**src/rtl/llc_recall_issuer_if.sv**
```systemverilog
// Revoke request/response channel between the LLC recall issuer and the forward network.
interface llc_recall_issuer_if #(
    parameter int unsigned WORDS_PER_LINE  = 4,
    parameter int unsigned CACHE_ID_WIDTH  = 4,
    parameter int unsigned LINE_ADDR_WIDTH = 26
);
    logic                       req_valid;
    logic                       req_ready;
    logic [CACHE_ID_WIDTH-1:0]  req_dest_id;
    logic [WORDS_PER_LINE-1:0]  req_word_mask;
    logic [LINE_ADDR_WIDTH-1:0] req_addr;
    logic                       rsp_valid;
    logic                       rsp_ready;
    logic [WORDS_PER_LINE-1:0]  rsp_word_mask;

    modport master (
        output req_valid, req_dest_id, req_word_mask, req_addr, rsp_ready,
        input  req_ready, rsp_valid, rsp_word_mask
    );

    modport slave (
        input  req_valid, req_dest_id, req_word_mask, req_addr, rsp_ready,
        output req_ready, rsp_valid, rsp_word_mask
    );
endinterface

```
**src/rtl/llc_recall_issuer.sv**
```systemverilog
// LLC owner-recall initiator: issues one revoke per distinct owner cache of a line
// and waits until every owned word has been returned.
module llc_recall_issuer #(
    parameter int unsigned WORDS_PER_LINE  = 4,
    parameter int unsigned CACHE_ID_WIDTH  = 4,
    parameter int unsigned LINE_ADDR_WIDTH = 26
) (
    input  logic                                     clk,
    input  logic                                     rst,
    input  logic                                     start,
    input  logic [LINE_ADDR_WIDTH-1:0]               line_addr,
    input  logic [WORDS_PER_LINE-1:0]                owned_mask,
    input  logic [WORDS_PER_LINE*CACHE_ID_WIDTH-1:0] owner_ids,
    llc_recall_issuer_if.master                      bus,
    output logic                                     busy,
    output logic                                     done,
    output logic [WORDS_PER_LINE-1:0]                pending_mask
);
    localparam int unsigned W      = WORDS_PER_LINE;
    localparam int unsigned CW     = CACHE_ID_WIDTH;
    localparam int unsigned AW     = LINE_ADDR_WIDTH;
    localparam int unsigned IDS_W  = W * CW;

    typedef enum logic [1:0] {IDLE, SEND, WAIT, DONE} state_t;

    state_t           state_q, state_d;
    logic [W-1:0]     to_send_q, to_send_d;
    logic [W-1:0]     pending_q, pending_d;
    logic [AW-1:0]    addr_q, addr_d;
    logic [IDS_W-1:0] ids_q, ids_d;

    logic [CW-1:0]    grp_id;
    logic [W-1:0]     grp_mask;
    logic             grp_found;
    logic [W-1:0]     rsp_clear;

    // Owner of the lowest unsent word, plus every unsent word sharing that owner
    always_comb begin
        grp_found = 1'b0;
        grp_id    = '0;
        grp_mask  = '0;
        for (int i = 0; i < int'(W); i++) begin
            if (!grp_found && to_send_q[i]) begin
                grp_found = 1'b1;
                grp_id    = ids_q[i*CW +: CW];
            end
        end
        for (int j = 0; j < int'(W); j++) begin
            grp_mask[j] = to_send_q[j] && (ids_q[j*CW +: CW] == grp_id);
        end
    end

    always_comb begin
        state_d   = state_q;
        to_send_d = to_send_q;
        pending_d = pending_q;
        addr_d    = addr_q;
        ids_d     = ids_q;
        rsp_clear = '0;

        if (bus.rsp_valid && bus.rsp_ready) begin
            rsp_clear = bus.rsp_word_mask;
        end

        unique case (state_q)
            IDLE: begin
                if (start) begin
                    if (owned_mask != '0) begin
                        addr_d    = line_addr;
                        ids_d     = owner_ids;
                        to_send_d = owned_mask;
                        pending_d = owned_mask;
                        state_d   = SEND;
                    end else begin
                        state_d   = DONE;
                    end
                end
            end
            SEND: begin
                pending_d = pending_q & ~rsp_clear;
                if (bus.req_ready) begin
                    to_send_d = to_send_q & ~grp_mask;
                end
                if (to_send_d == '0) begin
                    state_d = (pending_d == '0) ? DONE : WAIT;
                end
            end
            WAIT: begin
                pending_d = pending_q & ~rsp_clear;
                if (pending_d == '0) begin
                    state_d = DONE;
                end
            end
            DONE: begin
                state_d = IDLE;
            end
            default: begin
                state_d = IDLE;
            end
        endcase
    end

    always_ff @(posedge clk or negedge rst) begin
        if (!rst) begin
            state_q   <= IDLE;
            to_send_q <= '0;
            pending_q <= '0;
            addr_q    <= '0;
            ids_q     <= '0;
        end else begin
            state_q   <= state_d;
            to_send_q <= to_send_d;
            pending_q <= pending_d;
            addr_q    <= addr_d;
            ids_q     <= ids_d;
        end
    end

    // Outputs decode directly from registered state
    assign bus.req_valid     = (state_q == SEND);
    assign bus.req_dest_id   = (state_q == SEND) ? grp_id : '0;
    assign bus.req_word_mask = (state_q == SEND) ? grp_mask : '0;
    assign bus.req_addr      = addr_q;
    assign bus.rsp_ready     = (state_q == SEND) || (state_q == WAIT);
    assign busy              = (state_q != IDLE);
    assign done              = (state_q == DONE);
    assign pending_mask      = pending_q;
endmodule

```
**src/flat_wrapper.sv**
```systemverilog
// flat-port wrapper written by rule: the top's interface ports become plain ports
module llc_recall_issuer_flat 
#(
    parameter int unsigned WORDS_PER_LINE  = 4,
    parameter int unsigned CACHE_ID_WIDTH  = 4,
    parameter int unsigned LINE_ADDR_WIDTH = 26
)
  (clk, rst, start, line_addr, owned_mask, owner_ids, busy, done, pending_mask, bus_req_valid, bus_req_dest_id, bus_req_word_mask, bus_req_addr, bus_rsp_ready, bus_req_ready, bus_rsp_valid, bus_rsp_word_mask);
  llc_recall_issuer_if #(.WORDS_PER_LINE(WORDS_PER_LINE), .CACHE_ID_WIDTH(CACHE_ID_WIDTH), .LINE_ADDR_WIDTH(LINE_ADDR_WIDTH)) bus_i ();
  input  logic clk;
  input  logic rst;
  input  logic start;
  input  logic [LINE_ADDR_WIDTH-1:0] line_addr;
  input  logic [WORDS_PER_LINE-1:0] owned_mask;
  input  logic [WORDS_PER_LINE*CACHE_ID_WIDTH-1:0] owner_ids;
  output logic busy;
  output logic done;
  output logic [WORDS_PER_LINE-1:0] pending_mask;
  output wire logic [$bits(bus_i.req_valid)-1:0] bus_req_valid;
  output wire logic [$bits(bus_i.req_dest_id)-1:0] bus_req_dest_id;
  output wire logic [$bits(bus_i.req_word_mask)-1:0] bus_req_word_mask;
  output wire logic [$bits(bus_i.req_addr)-1:0] bus_req_addr;
  output wire logic [$bits(bus_i.rsp_ready)-1:0] bus_rsp_ready;
  input wire logic [$bits(bus_i.req_ready)-1:0] bus_req_ready;
  input wire logic [$bits(bus_i.rsp_valid)-1:0] bus_rsp_valid;
  input wire logic [$bits(bus_i.rsp_word_mask)-1:0] bus_rsp_word_mask;
  assign bus_req_valid = bus_i.req_valid;
  assign bus_req_dest_id = bus_i.req_dest_id;
  assign bus_req_word_mask = bus_i.req_word_mask;
  assign bus_req_addr = bus_i.req_addr;
  assign bus_rsp_ready = bus_i.rsp_ready;
  assign bus_i.req_ready = bus_req_ready;
  assign bus_i.rsp_valid = bus_rsp_valid;
  assign bus_i.rsp_word_mask = bus_rsp_word_mask;
  llc_recall_issuer #(.WORDS_PER_LINE(WORDS_PER_LINE), .CACHE_ID_WIDTH(CACHE_ID_WIDTH), .LINE_ADDR_WIDTH(LINE_ADDR_WIDTH)) u_core (.clk(clk), .rst(rst), .start(start), .line_addr(line_addr), .owned_mask(owned_mask), .owner_ids(owner_ids), .bus(bus_i), .busy(busy), .done(done), .pending_mask(pending_mask));
endmodule
```
**config.mk**
```make
export PLATFORM = asap7
export DESIGN_NAME = llc_recall_issuer_flat
export DESIGN_NICKNAME = d
export VERILOG_FILES = /design/src/rtl/llc_recall_issuer_if.sv /design/src/rtl/llc_recall_issuer.sv /design/src/flat_wrapper.sv
export SDC_FILE = /design/constraint.sdc
export NUM_CORES = 1
export LEC_CHECK = 0
export BUFFER_PORTS_ARGS = -buffer_cell BUFx2_ASAP7_75t_R
export CAP_MARGIN = 20
export CORE_ASPECT_RATIO = 0.6
export CORE_MARGIN = 1.5
export CORE_UTILIZATION = 45
export CORNER = WC
export CTS_CLUSTER_SIZE = 8
export DETAILED_ROUTE_END_ITERATION = 7
export GPL_TIMING_DRIVEN = 0
export PLACE_DENSITY = 0.81
export SYNTH_ARGS = -nofsm -noshare
export SYNTH_HDL_FRONTEND = slang
export SYNTH_SLANG_ARGS = --single-unit
```
**constraint.sdc**
```tcl
# times in ps, capacitances in fF
create_clock -name clk -period 600 [get_ports clk]
set_input_delay 120 -clock clk [delete_from_list [all_inputs] [get_ports clk]]
set_output_delay 120 -clock clk [all_outputs]
set_load 3 [all_outputs]
```
Yosys cells after proc, flatten, opt, wreduce, memory -nomap -nowiden
Index checks and enable logic that the tools add are counted.

Multiplexer cells: 22. $mul: 0. Order comparisons: 0. $add $sub $neg: 0. Bitwise gates (word level): 4. Equality and inequality tests: 11. Div/mod/pow operators: 0. Shift operators: 0. Reductions and logical operators: 24.

Operators by type and width (number): 2-to-1 mux 4 bit (11); equality test 4 bit (4); one-hot mux 4 bit (2 select lines) (2); AND reduction 3 bit (4); bitwise AND 4 bit (2); logical AND 1 bit (8); logical NOT 4 bit (2); 2-to-1 mux 2 bit (4); inverter 4 bit (2); one-hot mux 2 bit (4 select lines) (1); inequality test 2 x 1 -> 1 bit, second input constant (3); nonzero test 2 bit (3); equality test 2 bit, second input constant (2); 2-to-1 mux 1 bit (4); nonzero test 4 bit (1); logical NOT 1 bit (3); equality test 2 x 1 -> 1 bit, second input constant (1); logical NOT 2 bit (1); inequality test 2 bit, second input constant (1); OR reduction 2 bit (1); logical OR 1 bit (1).

Register bits: 52. Logic and storage cells: 66. Bits in writable memories: 0. Bits in read-only memories: 0. Input bits: 55. Memories kept: 0. Bits in latches: 0. Output and inout port bits: 42.

Depth between registers and ports, before layout
Gate-level depths: netlist (run 1).

Word-level depth: 19. Depth in mapped cells: 9. Gate-level depth less buffers: 7.

Worst setup path after synthesis (run 1)
Ideal clock, no wire load.

Path type: register to output. Start point: register u_core.to_send_q[1]. End point: output port bus_req_word_mask[2]. Required time: 480.0 ps. Cell stages (with the launch flop): 7. Slack: 80.6 ps. Data arrival time: 399.4 ps. Buffers on the path: 1. Cell sequence: DFFASRHQNx1 -> BUFx12f -> OAI21x1 -> AO31x2 -> AO221x1 -> AND4x1 -> AND4x1.

Longest elaborated chain between the ends: 11. Elaborated cells on any way between the ends: 13. Those cells by class: 1 x eq/ne; 6 x mux; 6 x reduce/logical.

RTL lines: from (decl) (RTL line llc_recall_issuer.sv:27) `logic [W-1:0] to_send_q, to_send_d;`; from (signal assigned) (RTL line llc_recall_issuer.sv:112) `to_send_q <= to_send_d;`; logical AND 1 bit (*) (RTL line llc_recall_issuer.sv:43) `if (!grp_found && to_send_q[i]) begin`; 2-to-1 mux 1 bit (RTL line llc_recall_issuer.sv:43); logical NOT 1 bit (RTL line llc_recall_issuer.sv:43); logical AND 1 bit (RTL line llc_recall_issuer.sv:43); 2-to-1 mux 1 bit (RTL line llc_recall_issuer.sv:43); logical NOT 1 bit (RTL line llc_recall_issuer.sv:43); logical AND 1 bit (RTL line llc_recall_issuer.sv:43); 2-to-1 mux 4 bit (*) (RTL line llc_recall_issuer.sv:43); equality test 4 bit (*) (RTL line llc_recall_issuer.sv:49) `grp_mask[j] = to_send_q[j] && (ids_q[j*CW +: CW] == grp_id);`; logical AND 1 bit (*) (RTL line llc_recall_issuer.sv:49); 2-to-1 mux 4 bit (*) (RTL line llc_recall_issuer.sv:122) `assign bus.req_word_mask = (state_q == SEND) ? grp_mask : '0;`; to (decl) (RTL line flat_wrapper.sv:21) `output wire logic [$bits(bus_i.req_word_mask)-1:0] bus_req_word_mask;`.

Mark *: on every way between the ends. The rest lies on a longest branch, timed or not.

Worst setup path in the final report (run 1)
Ends and elaborated chain as after synthesis.

==> results_tabular.tex, run 1 <==
\begin{tabular}{lr}
\hline
Metric & Value \\
\hline
\multicolumn{2}{l}{\textbf{Setup path}} \\
\quad Crit-path most repeated cell & AND4x1\_ASAP7\_75t\_R \\
\quad Crit path largest cell delay & 116 ps \\
\quad Max stage delay cell, worst path & DFFASRHQNx1\_ASAP7\_75t\_R \\
\quad Crit path launch type & flip-flop \\
\quad Critical Path RT & 480 ps \\
\quad Critical Setup Path Class & reg -> out \\
\quad CP Data Arrival Time & 523 ps \\
\quad Cell-by-cell trace of the critical path & BUFx12, OAI21x1, AO31x2, AO221x1, AND4x1, AND4x1, BUFx3 \\
\quad Endpoint type of the worst setup path & output pin \\
\quad Worst-path fanout max & 6 \\
\multicolumn{2}{l}{\textbf{Power and ir drop}} \\
\quad Fraction of power consumed by the clock network & 7.7\% \\
\quad Peak supply drop & 0.00258 V \\
\quad Part of the power in combinational logic & 62.0\% \\
\quad Leakage Power & 563 nW \\
\quad Switching power total & 0.241 mW \\
\quad Sw Share & 42.2\% \\
\quad Internal power & 0.329 mW \\
\quad Power per cell area & 9880 mW/mm\^{}2 \\
\quad Part of the total power dissipated in sequential elements & 30.3\% \\
\multicolumn{2}{l}{\textbf{Synthesis}} \\
\quad Portion of synthesized cell area occupied by the leading cell type & 45.0\% \\
\quad Top cell types by occurrence after synthesis & 67 x AO21x1\_ASAP7\_75t\_R, 52 x DFFASRHQNx1\_ASAP7\_75t\_R, 51 x NOR2x1\_ASAP7\_75t\_R, 43 x INVx1\_ASAP7\_75t\_R \\
\quad Cell with the most instances after synthesis & AO21x1\_ASAP7\_75t\_R \\
\quad Distinct cell type count of the synthesized netlist & 38 \\
\quad Number of warnings printed during yosys synthesis & 1 \\
\quad Post-synthesis instance total & 314 \\
\quad Most used flip-flop cell after synthesis & DFFASRHQNx1\_ASAP7\_75t\_R \\
\quad Register bit total from synthesis & 52 \\
\quad Sequential area share after synthesis & 45.0\% \\
\quad Cell area after synthesis & 43.8 um\^{}2 \\
\quad Largest cells by area after synthesis & DFFASRHQNx1\_ASAP7\_75t\_R 45\%, AO21x1\_ASAP7\_75t\_R 13\%, NOR2x1\_ASAP7\_75t\_R 10\% \\
\quad Library cell occupying the most area in the post-synthesis netlist & DFFASRHQNx1\_ASAP7\_75t\_R \\
\quad Average size of a mapped cell & 0.140 um\^{}2 \\
\quad Share of flip-flops with an asynchronous set or reset after synthesis & 100\% \\
\multicolumn{2}{l}{\textbf{Timing}} \\
\quad Hold Violations, Final & 0 \\
\quad Final setup violation count & 3 \\
\quad Post-Route Skew & 5.64 ps \\
\quad Slew @ Worst Pin & 103 ps \\
\quad Share of the cycle needed by the critical path after routing & 107\% \\
\quad Setup repair after global routing missed its margin & yes \\
\quad Max Transition Viols Final & 0 \\
\quad Setup slack of the critical path after layout & -42.8 ps \\
\quad Achievable Freq & 1560 MHz \\
\quad Time the final worst path needs with I/O delays and setup & 643 ps \\
\quad Slew Limit Headroom & 67.7\% \\
\multicolumn{2}{l}{\textbf{Detailed routing}} \\
\quad Number of DRC markers after the initial detailed-route iteration & 71 \\
\quad Routed wl M4 & 175 um \\
\quad Wire length the detailed router placed on M2 & 391 um \\
\quad Wirelength, routed & 1080 um \\
\quad Wire length per cell after detailed routing & 2.00 um \\
\quad Vias per inst & 6.69 \\
\quad DR vias & 3621 \\
\quad Detailed-router iteration count before antenna repair & 4 \\
\quad Count of unresolved DRC violations after routing & 0 \\
\quad Count of antenna-violating nets left after detailed routing & 0 \\
\quad WL M3 & 452 um \\
\multicolumn{2}{l}{\textbf{Clock network}} \\
\quad Later-pin clock latency in the skew report & 88 ps \\
\quad Total number of clock tree sinks & 52 \\
\quad \# H-tree levels & 2 \\
\quad Total of hold buffers inserted after clock tree synthesis & 0 \\
\quad CTS tree & built \\
\quad Number of CTS-inserted buffers & 5 \\
\quad Worst-case clock buffer depth & 2 \\
\quad CTS clk-pin slew, worst paths & 48 ps \\
\quad Clk root buf & BUFx4\_ASAP7\_75t\_R \\
\multicolumn{2}{l}{\textbf{Global routing}} \\
\quad Wire length of the first global-routing pass & 1690 um \\
\quad Largest net degree at the start of global routing & 29 \\
\quad Total grt overflow & 0 \\
\quad Total routing resource utilization after global routing & 7.81\% \\
\quad Vias in the first global route & 3413 \\
\multicolumn{2}{l}{\textbf{Cells and area}} \\
\quad Proportion of layout cells with a drive suffix above 1 & 36.8\% \\
\quad Nets@finish & 541 \\
\quad Layout area overhead & 31.8\% \\
\quad Number of fill cells & 489 \\
\quad Diodes inserted & 0 \\
\quad FF+latch area & 19.7 um\^{}2 \\
\quad Total area of multi-input combinational cells & 20.6 um\^{}2 \\
\quad Cell area after layout & 57.8 um\^{}2 \\
\multicolumn{2}{l}{\textbf{Place}} \\
\quad Final weighted congestion in routability-driven placement & 0.557 \\
\quad Final HPWL from detailed placement & 842 um \\
\quad Area after detailed placement & 55.2 um\^{}2 \\
\quad I/O Buffers & 96 \\
\quad Worst Setup Slack post-DPL & 35.6 ps \\
\multicolumn{2}{l}{\textbf{Floorplan}} \\
\quad CORE AREA & 92.5 um\^{}2 \\
\quad Die area & 168 um\^{}2 \\
\quad Effective utilization at floorplan & 47.4\% \\
\quad Die outline width & 15.7 um \\
\quad Rows & 27 \\
\quad Boundary pin count & 97 \\
\quad Die boundary height & 10.6 um \\
\multicolumn{2}{l}{\textbf{Flow run}} \\
\quad Count of maximum capacitance violations & 0 \\
\multicolumn{2}{l}{\textbf{Min path}} \\
\quad Hold Crit Class & in -> async \\
\multicolumn{2}{l}{\textbf{Status}} \\
\quad Violated checks & setup timing \\
\quad Run status & finished with violations \\
\hline
\end{tabular}
area by class of cell:
cell class	count	share of cell area, %
Multi-Input combinational cell	199	35.6
Sequential cell	52	34.1
Timing Repair Buffer	114	15.7
Tie cell	52	3.94
Inverter	44	3.38
Buffer	18	3.08
Tap cell	54	2.73
Clock buffer	5	0.883
Clock inverter	3	0.555
per-stage QoR:
step	TNS, ps	std cells	power, mW	util [%]	hold WS [ps]
floorplan	0	365	0.425	-	91.8
global placement	0	515	0.491	59.1	112
detailed placement	0	517	0.496	59.7	112
CTS	-116	537	0.560	62.0	9.29
global route	-166	541	0.591	62.4	4.60
finish	-123	541	0.571	62.4	11.1
worst max-delay path: cells and delay by family (launching register included):
kind / cells / cell delay (ps)
AND/OR/NAND/NOR: 2 / 98
AO/OA/AOI/OAI: 3 / 131
buffers and inverters: 2 / 88
flip-flops: 1 / 116
metal layers:
layer | up-vias | share of wire (%) | GRT usage, %
M1 | 1357 | - | -
M2 | 1895 | 36 | 17.3
M3 | 310 | 42 | 13.5
M4 | 59 | 16 | 5.04
M5 | 0 | 5.6 | 2.78
M6 | 0 | 0 | 0
M7 | - | 0 | 0
repair_timing:
action	CTS	global route
gates cloned	0	0
gates resized for setup	13	0
setup buffers	12	4
pin swaps	9	7
endpoints found under the setup margin	3	3
sequential cells by signal, indices dropped and copies added (netlist names):
signal and cells:
u_core.bus.req_addr 26, u_core.to_send_q 4, u_core.state_q 2, u_core.ids_q 16, u_core.pending_mask 4
cells by family after synthesis:
logic type	synth area share, %
XOR/XNOR	0.366
flip-flops	45.0
AND/OR/NAND/NOR	18.7
buffers and inverters	8.61
other	0.0998
AO/OA/AOI/OAI	27.3
worst paths after layout:
kind	start	endpoint	slack, ps	depth (start not counted)
setup / recovery	u_core.to_send_q[1]$_DFFE_PN0P_	bus_req_word_mask[2]	-43	7
hold / removal	rst	u_core.ids_q[4]$_DFFE_PN0P_	11	1
setup reg to reg	u_core.to_send_q[1]$_DFFE_PN0P_	u_core.state_q[1]$_DFFE_PN0P_	65	10
hold reg to reg	u_core.bus.req_addr[24]$_DFFE_PN0P_	u_core.bus.req_addr[24]$_DFFE_PN0P_	113	2
max in group asynchronous	rst	u_core.ids_q[13]$_DFFE_PN0P_	482	3
min in group clk	line_addr[8]	u_core.bus.req_addr[8]$_DFFE_PN0P_	54	2
cell usage in the layout, fill, tap and decap left out, types with 3 or more instances in the layout:
cell type,instances
AND5x1_ASAP7_75t_R,4
BUFx3_ASAP7_75t_R,11
AO21x2_ASAP7_75t_R,3
AND2x2_ASAP7_75t_R,8
OAI21x1_ASAP7_75t_R,5
INVx1_ASAP7_75t_R,42
AO221x1_ASAP7_75t_R,5
AND4x2_ASAP7_75t_R,3
NAND2x1_ASAP7_75t_R,4
AO21x1_ASAP7_75t_R,67
AND4x1_ASAP7_75t_R,4
TIEHIx1_ASAP7_75t_R,52
BUFx4_ASAP7_75t_R,5
AOI21x1_ASAP7_75t_R,8
OA22x2_ASAP7_75t_R,3
AND3x1_ASAP7_75t_R,3
BUFx6f_ASAP7_75t_R,4
BUFx2_ASAP7_75t_R,113
DFFASRHQNx1_ASAP7_75t_R,52
NOR2x1_ASAP7_75t_R,51
OA21x2_ASAP7_75t_R,4
NAND3x1_ASAP7_75t_R,3
AO31x2_ASAP7_75t_R,3
power groups by stage:
stage                     Clock, mW  Combinational [mW]  Sequential, mW
after floorplan                   0               0.255           0.170
after global placement            0               0.315           0.176
after detailed placement          0               0.320           0.176
after CTS                    0.0443               0.344           0.172
after global routing         0.0472               0.369           0.175
final                        0.0439               0.354           0.173
Power figures use the tool's default switching activity.
==> inputs of run 2 (changes only) <==
--- a/config.mk
+++ b/config.mk
@@ -7,7 +7,7 @@
 export LEC_CHECK = 0
 export BUFFER_PORTS_ARGS = -buffer_cell BUFx2_ASAP7_75t_R
 export CAP_MARGIN = 20
-export CORE_ASPECT_RATIO = 0.6
+export CORE_ASPECT_RATIO = 1.2
 export CORE_MARGIN = 1.5
 export CORE_UTILIZATION = 45
 export CORNER = WC
==> results_tabular.tex, run 2 (synthesis results as in run 1) <==
\begin{tabular}{lr}
\hline
Metric & Value \\
\hline
\multicolumn{2}{l}{\textbf{Detailed routing}} \\
\quad Count of antenna-violating nets left after detailed routing & 0 (unchanged) \\
\quad Vias per inst & 6.22 (-7.1\%) \\
\quad DR vias & 3470 (-4.2\%) \\
\quad Wirelength, routed & 997 um (-7.7\%) \\
\quad Routed wl M4 & 115 um (-34\%) \\
\quad Number of DRC markers after the initial detailed-route iteration & 81 (+14\%) \\
\quad Wire length the detailed router placed on M2 & 321 um (-18\%) \\
\quad Detailed-router iteration count before antenna repair & 4 (unchanged) \\
\quad WL M3 & 501 um (+11\%) \\
\quad Wire length per cell after detailed routing & 1.79 um (-10\%) \\
\quad Count of unresolved DRC violations after routing & 0 (unchanged) \\
\multicolumn{2}{l}{\textbf{Setup path}} \\
\quad FF-to-FF End & u\_core.state\_q[1]\$\_DFFE\_PN0P\_ \\
\quad Critical Path RT & 480 ps (about the same) \\
\quad Endpoint type of the worst setup path & output pin \\
\quad Start point of the critical path & u\_core.to\_send\_q[1]\$\_DFFE\_PN0P\_ \\
\quad Crit path launch type & flip-flop \\
\quad Max stage delay cell, worst path & DFFASRHQNx1\_ASAP7\_75t\_R \\
\quad Critical Setup Path Class & reg -> out \\
\quad Launch instance of the worst register-to-register path & u\_core.to\_send\_q[1]\$\_DFFE\_PN0P\_ \\
\quad Buffers \& Inverters on Critical Path & 2 (unchanged) \\
\quad CP Data Arrival Time & 526 ps (+4 ps) \\
\quad Number of logic stages on the critical path including buffering & 7 (unchanged) \\
\quad Number of cells on the worst reg-to-reg path & 10 (unchanged) \\
\quad Capturing element of the worst setup path & bus\_req\_word\_mask[2] \\
\quad Worst-path fanout max & 8 (+2) \\
\quad Flop2flop setup slack & 68 ps (+3 ps) \\
\quad Top Family by Delay on Critical Path & compound AO/OA/AOI/OAI gates \\
\quad Crit path largest cell delay & 121 ps (+5 ps) \\
\quad Cell-by-cell trace of the critical path & BUFx12, OAI21x1, AO31x2, AO221x1, AND4x1, AND4x1, BUFx3 \\
\quad Crit-path most repeated cell & AND4x1\_ASAP7\_75t\_R \\
\multicolumn{2}{l}{\textbf{Clock network}} \\
\quad Worst-case clock buffer depth & 2 (unchanged) \\
\quad Clk root buf & BUFx2\_ASAP7\_75t\_R \\
\quad CTS clk-pin slew, worst paths & 77 ps (+29 ps) \\
\quad \# H-tree levels & 2 (unchanged) \\
\quad CTS tree & built \\
\quad Number of CTS-inserted buffers & 5 (unchanged) \\
\quad Later-pin clock latency in the skew report & 90 ps (+2 ps) \\
\quad Total number of clock tree sinks & 52 (unchanged) \\
\quad Total of hold buffers inserted after clock tree synthesis & 0 (unchanged) \\
\multicolumn{2}{l}{\textbf{Status}} \\
\quad Violated checks & setup timing \\
\quad Run status & finished with violations \\
\multicolumn{2}{l}{\textbf{Timing}} \\
\quad Share of the cycle needed by the critical path after routing & 108\% (+0.61 points) \\
\quad Post-Route Skew & 9.81 ps (+4.17 ps) \\
\quad Setup Total Neg Slack & -131 ps (-8.28 ps) \\
\quad Slew @ Worst Pin & 113 ps (+9.46 ps) \\
\quad Max Transition Viols Final & 0 (unchanged) \\
\quad Hold Violations, Final & 0 (unchanged) \\
\quad Slew Limit Headroom & 64.8\% (-3.0 points) \\
\quad Setup repair after global routing missed its margin & yes \\
\quad Achievable Freq & 1550 MHz (-0.57\%) \\
\quad Final setup violation count & 3 (unchanged) \\
\quad Setup slack of the critical path after layout & -46.4 ps (-3.65 ps) \\
\quad Time the final worst path needs with I/O delays and setup & 646 ps (+3.65 ps) \\
\multicolumn{2}{l}{\textbf{Cells and area}} \\
\quad Proportion of layout cells with a drive suffix above 1 & 35.6\% (-1.1 points) \\
\quad Most used cells in the layout excluding fill and tap cells & 114 x BUFx2\_ASAP7\_75t\_R, 67 x AO21x1\_ASAP7\_75t\_R, 52 x DFFASRHQNx1\_ASAP7\_75t\_R, 52 x TIEHIx1\_ASAP7\_75t\_R, 51 x NOR2x1\_ASAP7\_75t\_R \\
\quad Diodes inserted & 0 (unchanged) \\
\quad Layout area overhead & 30.5\% \\
\quad Most common cell after layout, fill and taps aside & BUFx2\_ASAP7\_75t\_R \\
\quad Fin cells & 558 (+3.1\%) \\
\quad Nets@finish & 534 (-1.3\%) \\
\quad Final Core Density & 60.6\% (-1.8 points) \\
\quad Number of flip-flops in the largest register & 26 (unchanged) \\
\multicolumn{2}{l}{\textbf{Power and ir drop}} \\
\quad Peak supply drop & 0.00239 V (-7.5\%) \\
\quad Power per cell area & 9540 mW/mm\^{}2 (-3.4\%) \\
\quad Post-route total power & 0.546 mW (-4.4\%) \\
\quad Leakage Power & 538 nW (-4.5\%) \\
\multicolumn{2}{l}{\textbf{Floorplan}} \\
\quad Die outline width & 12.0 um (-24\%) \\
\quad Boundary pin count & 97 (unchanged) \\
\quad Effective utilization at floorplan & 46.4\% (-0.94 points) \\
\quad Die boundary height & 13.8 um (+30\%) \\
\quad Die area & 166 um\^{}2 (-1.0\%) \\
\quad CORE AREA & 94.4 um\^{}2 (+2.0\%) \\
\quad Rows & 39 (+44\%) \\
\multicolumn{2}{l}{\textbf{Place}} \\
\quad Final weighted congestion in routability-driven placement & 0.567 (+1.8\%) \\
\quad Worst Setup Slack post-DPL & 34.8 ps (-0.785 ps) \\
\quad Cell count after placement & 540 (+4.4\%) \\
\quad Final HPWL from detailed placement & 801 um (-4.8\%) \\
\quad I/O Buffers & 96 (unchanged) \\
\multicolumn{2}{l}{\textbf{Min path}} \\
\quad Hold Crit Class & in -> async \\
\multicolumn{2}{l}{\textbf{Global routing}} \\
\quad Largest net degree at the start of global routing & 32 (+10\%) \\
\quad Total routing resource utilization after global routing & 7.37\% (-0.44 points) \\
\quad Wire length of the first global-routing pass & 1640 um (-2.7\%) \\
\quad Total grt overflow & 0 (unchanged) \\
\quad Vias in the first global route & 3398 (-0.44\%) \\
\multicolumn{2}{l}{\textbf{Flow run}} \\
\quad Count of maximum capacitance violations & 0 (unchanged) \\
\hline
\end{tabular}
run 2: worst min path at each step:
stage	start	end	slack, ps	depth (start not counted)
after CTS	rst	u_core.pending_mask[2]$_DFFE_PN0P_	22	1
after global placement	u_core.pending_mask[0]$_DFFE_PN0P_	u_core.pending_mask[0]$_DFFE_PN0P_	112	2
after detailed placement	u_core.bus.req_addr[18]$_DFFE_PN0P_	u_core.bus.req_addr[18]$_DFFE_PN0P_	113	2
final	rst	u_core.pending_mask[1]$_DFFE_PN0P_	22	1
after global routing	rst	u_core.pending_mask[1]$_DFFE_PN0P_	18	1
after floorplan	rst	u_core.bus.req_addr[0]$_DFFE_PN0P_	92	0
run 2: worst register-to-register path: stages (launching register included):
cell	delay (ps)
DFFASRHQNx1_ASAP7_75t_R	121
BUFx12_ASAP7_75t_R	54
OAI21x1_ASAP7_75t_R	25
AO31x2_ASAP7_75t_R	57
AO221x1_ASAP7_75t_R	48
AND4x1_ASAP7_75t_R	50
BUFx2_ASAP7_75t_R	32
BUFx2_ASAP7_75t_R	25
AO31x2_ASAP7_75t_R	35
OA221x2_ASAP7_75t_R	37
AO21x2_ASAP7_75t_R	31
run 2: final cells by class:
| cell class | instances | area, um^2 |
|---|---|---|
| plain buffers | 18 | 1.78 |
| clock buffers | 5 | 0.365 |
| clock inverters | 3 | 0.277 |
| fillers | 514 | 37.2 |
| inverters | 44 | 1.95 |
| multi-input cells | 199 | 20.3 |
| flip-flops and latches | 52 | 19.7 |
| well taps | 78 | 2.27 |
| tie cells | 52 | 2.27 |
| repair buffers | 107 | 8.27 |
run 2: metal layers:
metal / global-route usage, % / share of wire (%) / vias to the layer above
M7: 0 / 0 / -
M6: 0 / 0 / 0
M5: 3.08 / 5.8 / 0
M4: 3.13 / 12 / 63
M3: 15.4 / 50 / 254
M2: 14.4 / 32 / 1810
M1: - / - / 1343
run 2: metrics by stage:
step | hold WS [ps] | instance area (um^2)
2_1_floorplan | 91.8 | 46.1
3_3_place_gp | 112 | 55.3
3_5_place_dp | 113 | 55.7
4_1_cts | 22.4 | 57.1
5_1_grt | 17.9 | 57.2
6_report | 21.9 | 57.2
run 2: timing repair:
item	in CTS	in global routing
pin swaps	4	2
endpoints found under the setup margin	3	3
setup buffers	8	2
gates cloned	0	0
resized for setup	7	0
endpoints found under the hold margin	0	0
run 2: where the power goes:
| part | total [mW] | leakage [nW] | switching [mW] | internal (mW) |
|---|---|---|---|---|
| registers | 0.171 | 120 | 0.0370 | 0.134 |
| clock network | 0.0366 | 9.31 | 0.0273 | 0.00929 |
| logic | 0.338 | 408 | 0.167 | 0.170 |
==> inputs of run 3 (changes only) <==
--- a/config.mk
+++ b/config.mk
@@ -9,12 +9,12 @@
 export CAP_MARGIN = 20
 export CORE_ASPECT_RATIO = 1.2
 export CORE_MARGIN = 1.5
-export CORE_UTILIZATION = 45
+export CORE_UTILIZATION = 53
 export CORNER = WC
 export CTS_CLUSTER_SIZE = 8
 export DETAILED_ROUTE_END_ITERATION = 7
 export GPL_TIMING_DRIVEN = 0
-export PLACE_DENSITY = 0.81
+export PLACE_DENSITY = 0.91
 export SYNTH_ARGS = -nofsm -noshare
 export SYNTH_HDL_FRONTEND = slang
 export SYNTH_SLANG_ARGS = --single-unit
==> results_tabular.tex, run 3 (synthesis results as in run 1) <==
\begin{tabular}{lr}
\hline
Metric & Value \\
\hline
\multicolumn{2}{l}{\textbf{Status}} \\
\quad Run status & finished with violations \\
\quad Violated checks & setup timing \\
\multicolumn{2}{l}{\textbf{Timing}} \\
\quad Max Transition Viols Final & 0 (unchanged) \\
\quad Post-Route Skew & 9.68 ps (-0.136 ps) \\
\quad Time the final worst path needs with I/O delays and setup & 643 ps (-3.86 ps) \\
\quad Achievable Freq & 1560 MHz (+0.60\%) \\
\quad Share of the cycle needed by the critical path after routing & 107\% (-0.64 points) \\
\quad Setup Total Neg Slack & -144 ps (-12.4 ps) \\
\quad Slew Limit Headroom & 63.2\% (-1.6 points) \\
\quad Setup slack of the critical path after layout & -42.6 ps (+3.86 ps) \\
\quad Final setup violation count & 6 (+3) \\
\quad Hold Violations, Final & 0 (unchanged) \\
\quad Slew @ Worst Pin & 118 ps (+4.99 ps) \\
\quad Setup repair after global routing missed its margin & yes \\
\multicolumn{2}{l}{\textbf{Setup path}} \\
\quad Number of cells on the worst reg-to-reg path & 15 (+5) \\
\quad Top Family by Delay on Critical Path & compound AO/OA/AOI/OAI gates \\
\quad Max stage delay cell, worst path & DFFASRHQNx1\_ASAP7\_75t\_R \\
\quad Crit path largest cell delay & 113 ps (-8 ps) \\
\quad Number of logic stages on the critical path including buffering & 8 (+1) \\
\quad Critical Setup Path Class & reg -> out \\
\quad Start point of the critical path & u\_core.to\_send\_q[0]\$\_DFFE\_PN0P\_ \\
\quad Capturing element of the worst setup path & bus\_req\_word\_mask[3] \\
\quad Endpoint type of the worst setup path & output pin \\
\quad FF-to-FF End & u\_core.to\_send\_q[3]\$\_DFFE\_PN0P\_ \\
\quad Buffers \& Inverters on Critical Path & 3 (+1) \\
\quad CP Data Arrival Time & 523 ps (-4 ps) \\
\quad Cell-by-cell trace of the critical path & BUFx12, OAI21x1, AO31x2, BUFx2, AO33x2, NOR2x1, AND5x1, BUFx3 \\
\quad Critical Path RT & 480 ps (about the same) \\
\quad Flop2flop setup slack & -8 ps (-76 ps) \\
\quad Crit path launch type & flip-flop \\
\quad Launch instance of the worst register-to-register path & u\_core.to\_send\_q[0]\$\_DFFE\_PN0P\_ \\
\quad Worst-path fanout max & 8 (unchanged) \\
\multicolumn{2}{l}{\textbf{Global routing}} \\
\quad Total routing resource utilization after global routing & 8.62\% (+1.2 points) \\
\quad Wire length of the first global-routing pass & 1640 um (-0.30\%) \\
\quad Largest net degree at the start of global routing & 30 (-6.3\%) \\
\quad Total grt overflow & 0 (unchanged) \\
\quad Vias in the first global route & 3488 (+2.6\%) \\
\multicolumn{2}{l}{\textbf{Clock network}} \\
\quad Total of hold buffers inserted after clock tree synthesis & 0 (unchanged) \\
\quad Clk root buf & BUFx2\_ASAP7\_75t\_R \\
\quad CTS tree & built \\
\quad \# H-tree levels & 2 (unchanged) \\
\quad CTS clk-pin slew, worst paths & 73 ps (-4 ps) \\
\quad Number of CTS-inserted buffers & 5 (unchanged) \\
\quad Worst-case clock buffer depth & 2 (unchanged) \\
\quad Later-pin clock latency in the skew report & 86 ps (-4 ps) \\
\quad Total number of clock tree sinks & 52 (unchanged) \\
\multicolumn{2}{l}{\textbf{Cells and area}} \\
\quad Most common cell after layout, fill and taps aside & BUFx2\_ASAP7\_75t\_R \\
\quad Diodes inserted & 0 (unchanged) \\
\quad Final Core Density & 71.9\% (+11 points) \\
\quad Proportion of layout cells with a drive suffix above 1 & 36.3\% (+0.66 points) \\
\quad Number of flip-flops in the largest register & 26 (unchanged) \\
\quad Nets@finish & 539 (+0.94\%) \\
\quad Layout area overhead & 31.6\% \\
\quad Most used cells in the layout excluding fill and tap cells & 119 x BUFx2\_ASAP7\_75t\_R, 67 x AO21x1\_ASAP7\_75t\_R, 52 x DFFASRHQNx1\_ASAP7\_75t\_R, 52 x TIEHIx1\_ASAP7\_75t\_R, 51 x NOR2x1\_ASAP7\_75t\_R \\
\multicolumn{2}{l}{\textbf{Floorplan}} \\
\quad Die area & 146 um\^{}2 (-12\%) \\
\quad CORE AREA & 80.3 um\^{}2 (-15\%) \\
\quad Die outline width & 11.3 um (-5.9\%) \\
\quad Rows & 36 (-7.7\%) \\
\quad Effective utilization at floorplan & 54.6\% (+8.1 points) \\
\quad Boundary pin count & 97 (unchanged) \\
\quad Die boundary height & 13.0 um (-6.2\%) \\
\multicolumn{2}{l}{\textbf{Power and ir drop}} \\
\quad Peak supply drop & 0.00276 V (+15\%) \\
\quad Leakage Power & 550 nW (+2.3\%) \\
\quad Power per cell area & 9760 mW/mm\^{}2 (+2.4\%) \\
\quad Post-route total power & 0.564 mW (+3.3\%) \\
\multicolumn{2}{l}{\textbf{Detailed routing}} \\
\quad Vias per inst & 6.51 (+4.7\%) \\
\quad Count of unresolved DRC violations after routing & 0 (unchanged) \\
\quad Wire length per cell after detailed routing & 1.83 um (+2.4\%) \\
\quad Wirelength, routed & 1020 um (+2.2\%) \\
\quad DR vias & 3627 (+4.5\%) \\
\quad Number of DRC markers after the initial detailed-route iteration & 122 (+51\%) \\
\quad Detailed-router iteration count before antenna repair & 4 (unchanged) \\
\quad Count of antenna-violating nets left after detailed routing & 0 (unchanged) \\
\multicolumn{2}{l}{\textbf{Place}} \\
\quad I/O Buffers & 96 (unchanged) \\
\quad Worst Setup Slack post-DPL & 38.7 ps (+3.85 ps) \\
\quad Final weighted congestion in routability-driven placement & 0.589 (+3.8\%) \\
\quad Final HPWL from detailed placement & 816 um (+1.8\%) \\
\multicolumn{2}{l}{\textbf{Flow run}} \\
\quad Count of maximum capacitance violations & 0 (unchanged) \\
\multicolumn{2}{l}{\textbf{Min path}} \\
\quad Hold Crit Class & in -> async \\
\hline
\end{tabular}
[run 3: worst reg2reg max path: cells and delay by family (launching register included)]
kind                   cells  stage delay (ps)
AOI/OAI and AO/OA          5              170
DFF                        1              119
and+or+nand+nor            2               48
buffers and inverters      8              254
[run 3: metal layers]
metal	track usage, %	vias up	wire (um)
M6	0	0	0
M5	3.24	0	67
M3	18.7	348	515
M2	16.5	1856	295
M1	-	1353	-
M7	0	-	0
M4	3.56	70	140
[run 3: area by class of cell]
class	instances	area, um^2
clock inverter	1	0.0729
fill	434	22.6
clock buffer	7	0.714
tie	52	2.27
inverter	44	1.95
multi-input combinational	199	20.5
buffer	18	1.78
timing repair buffer	112	8.57
sequential	52	19.7
tap	72	2.10
[run 3: report_power, final]
group	internal, mW	switching [mW]	total [mW]
registers	0.134	0.0377	0.172
clock network	0.0161	0.0249	0.0411
logic	0.178	0.172	0.351
[run 3: worst min path at each step]
stage	start	end	slack, ps
6_report	rst	u_core.bus.req_addr[1]$_DFFE_PN0P_	27
5_1_grt	rst	u_core.pending_mask[0]$_DFFE_PN0P_	25
4_1_cts	rst	u_core.bus.req_addr[0]$_DFFE_PN0P_	30
3_5_place_dp	u_core.bus.req_addr[23]$_DFFE_PN0P_	u_core.bus.req_addr[23]$_DFFE_PN0P_	113
3_3_place_gp	u_core.bus.req_addr[18]$_DFFE_PN0P_	u_core.bus.req_addr[18]$_DFFE_PN0P_	112
2_1_floorplan	rst	u_core.bus.req_addr[0]$_DFFE_PN0P_	92
[run 3: repair_timing]
item	4_1_cts	5_1_grt
gates resized for setup	9	1
setup buffers	13	2
endpoints found under the setup margin	3	3
pin swaps	5	5
[run 3: through the flow]
stage | hold WS (ps) | cells | area [um^2]
after floorplan | 91.8 | 365 | 46.1
after global placement | 112 | 533 | 55.2
after detailed placement | 113 | 534 | 55.5
after CTS | 29.7 | 555 | 57.5
after global routing | 24.5 | 557 | 57.7
final | 27.3 | 557 | 57.7
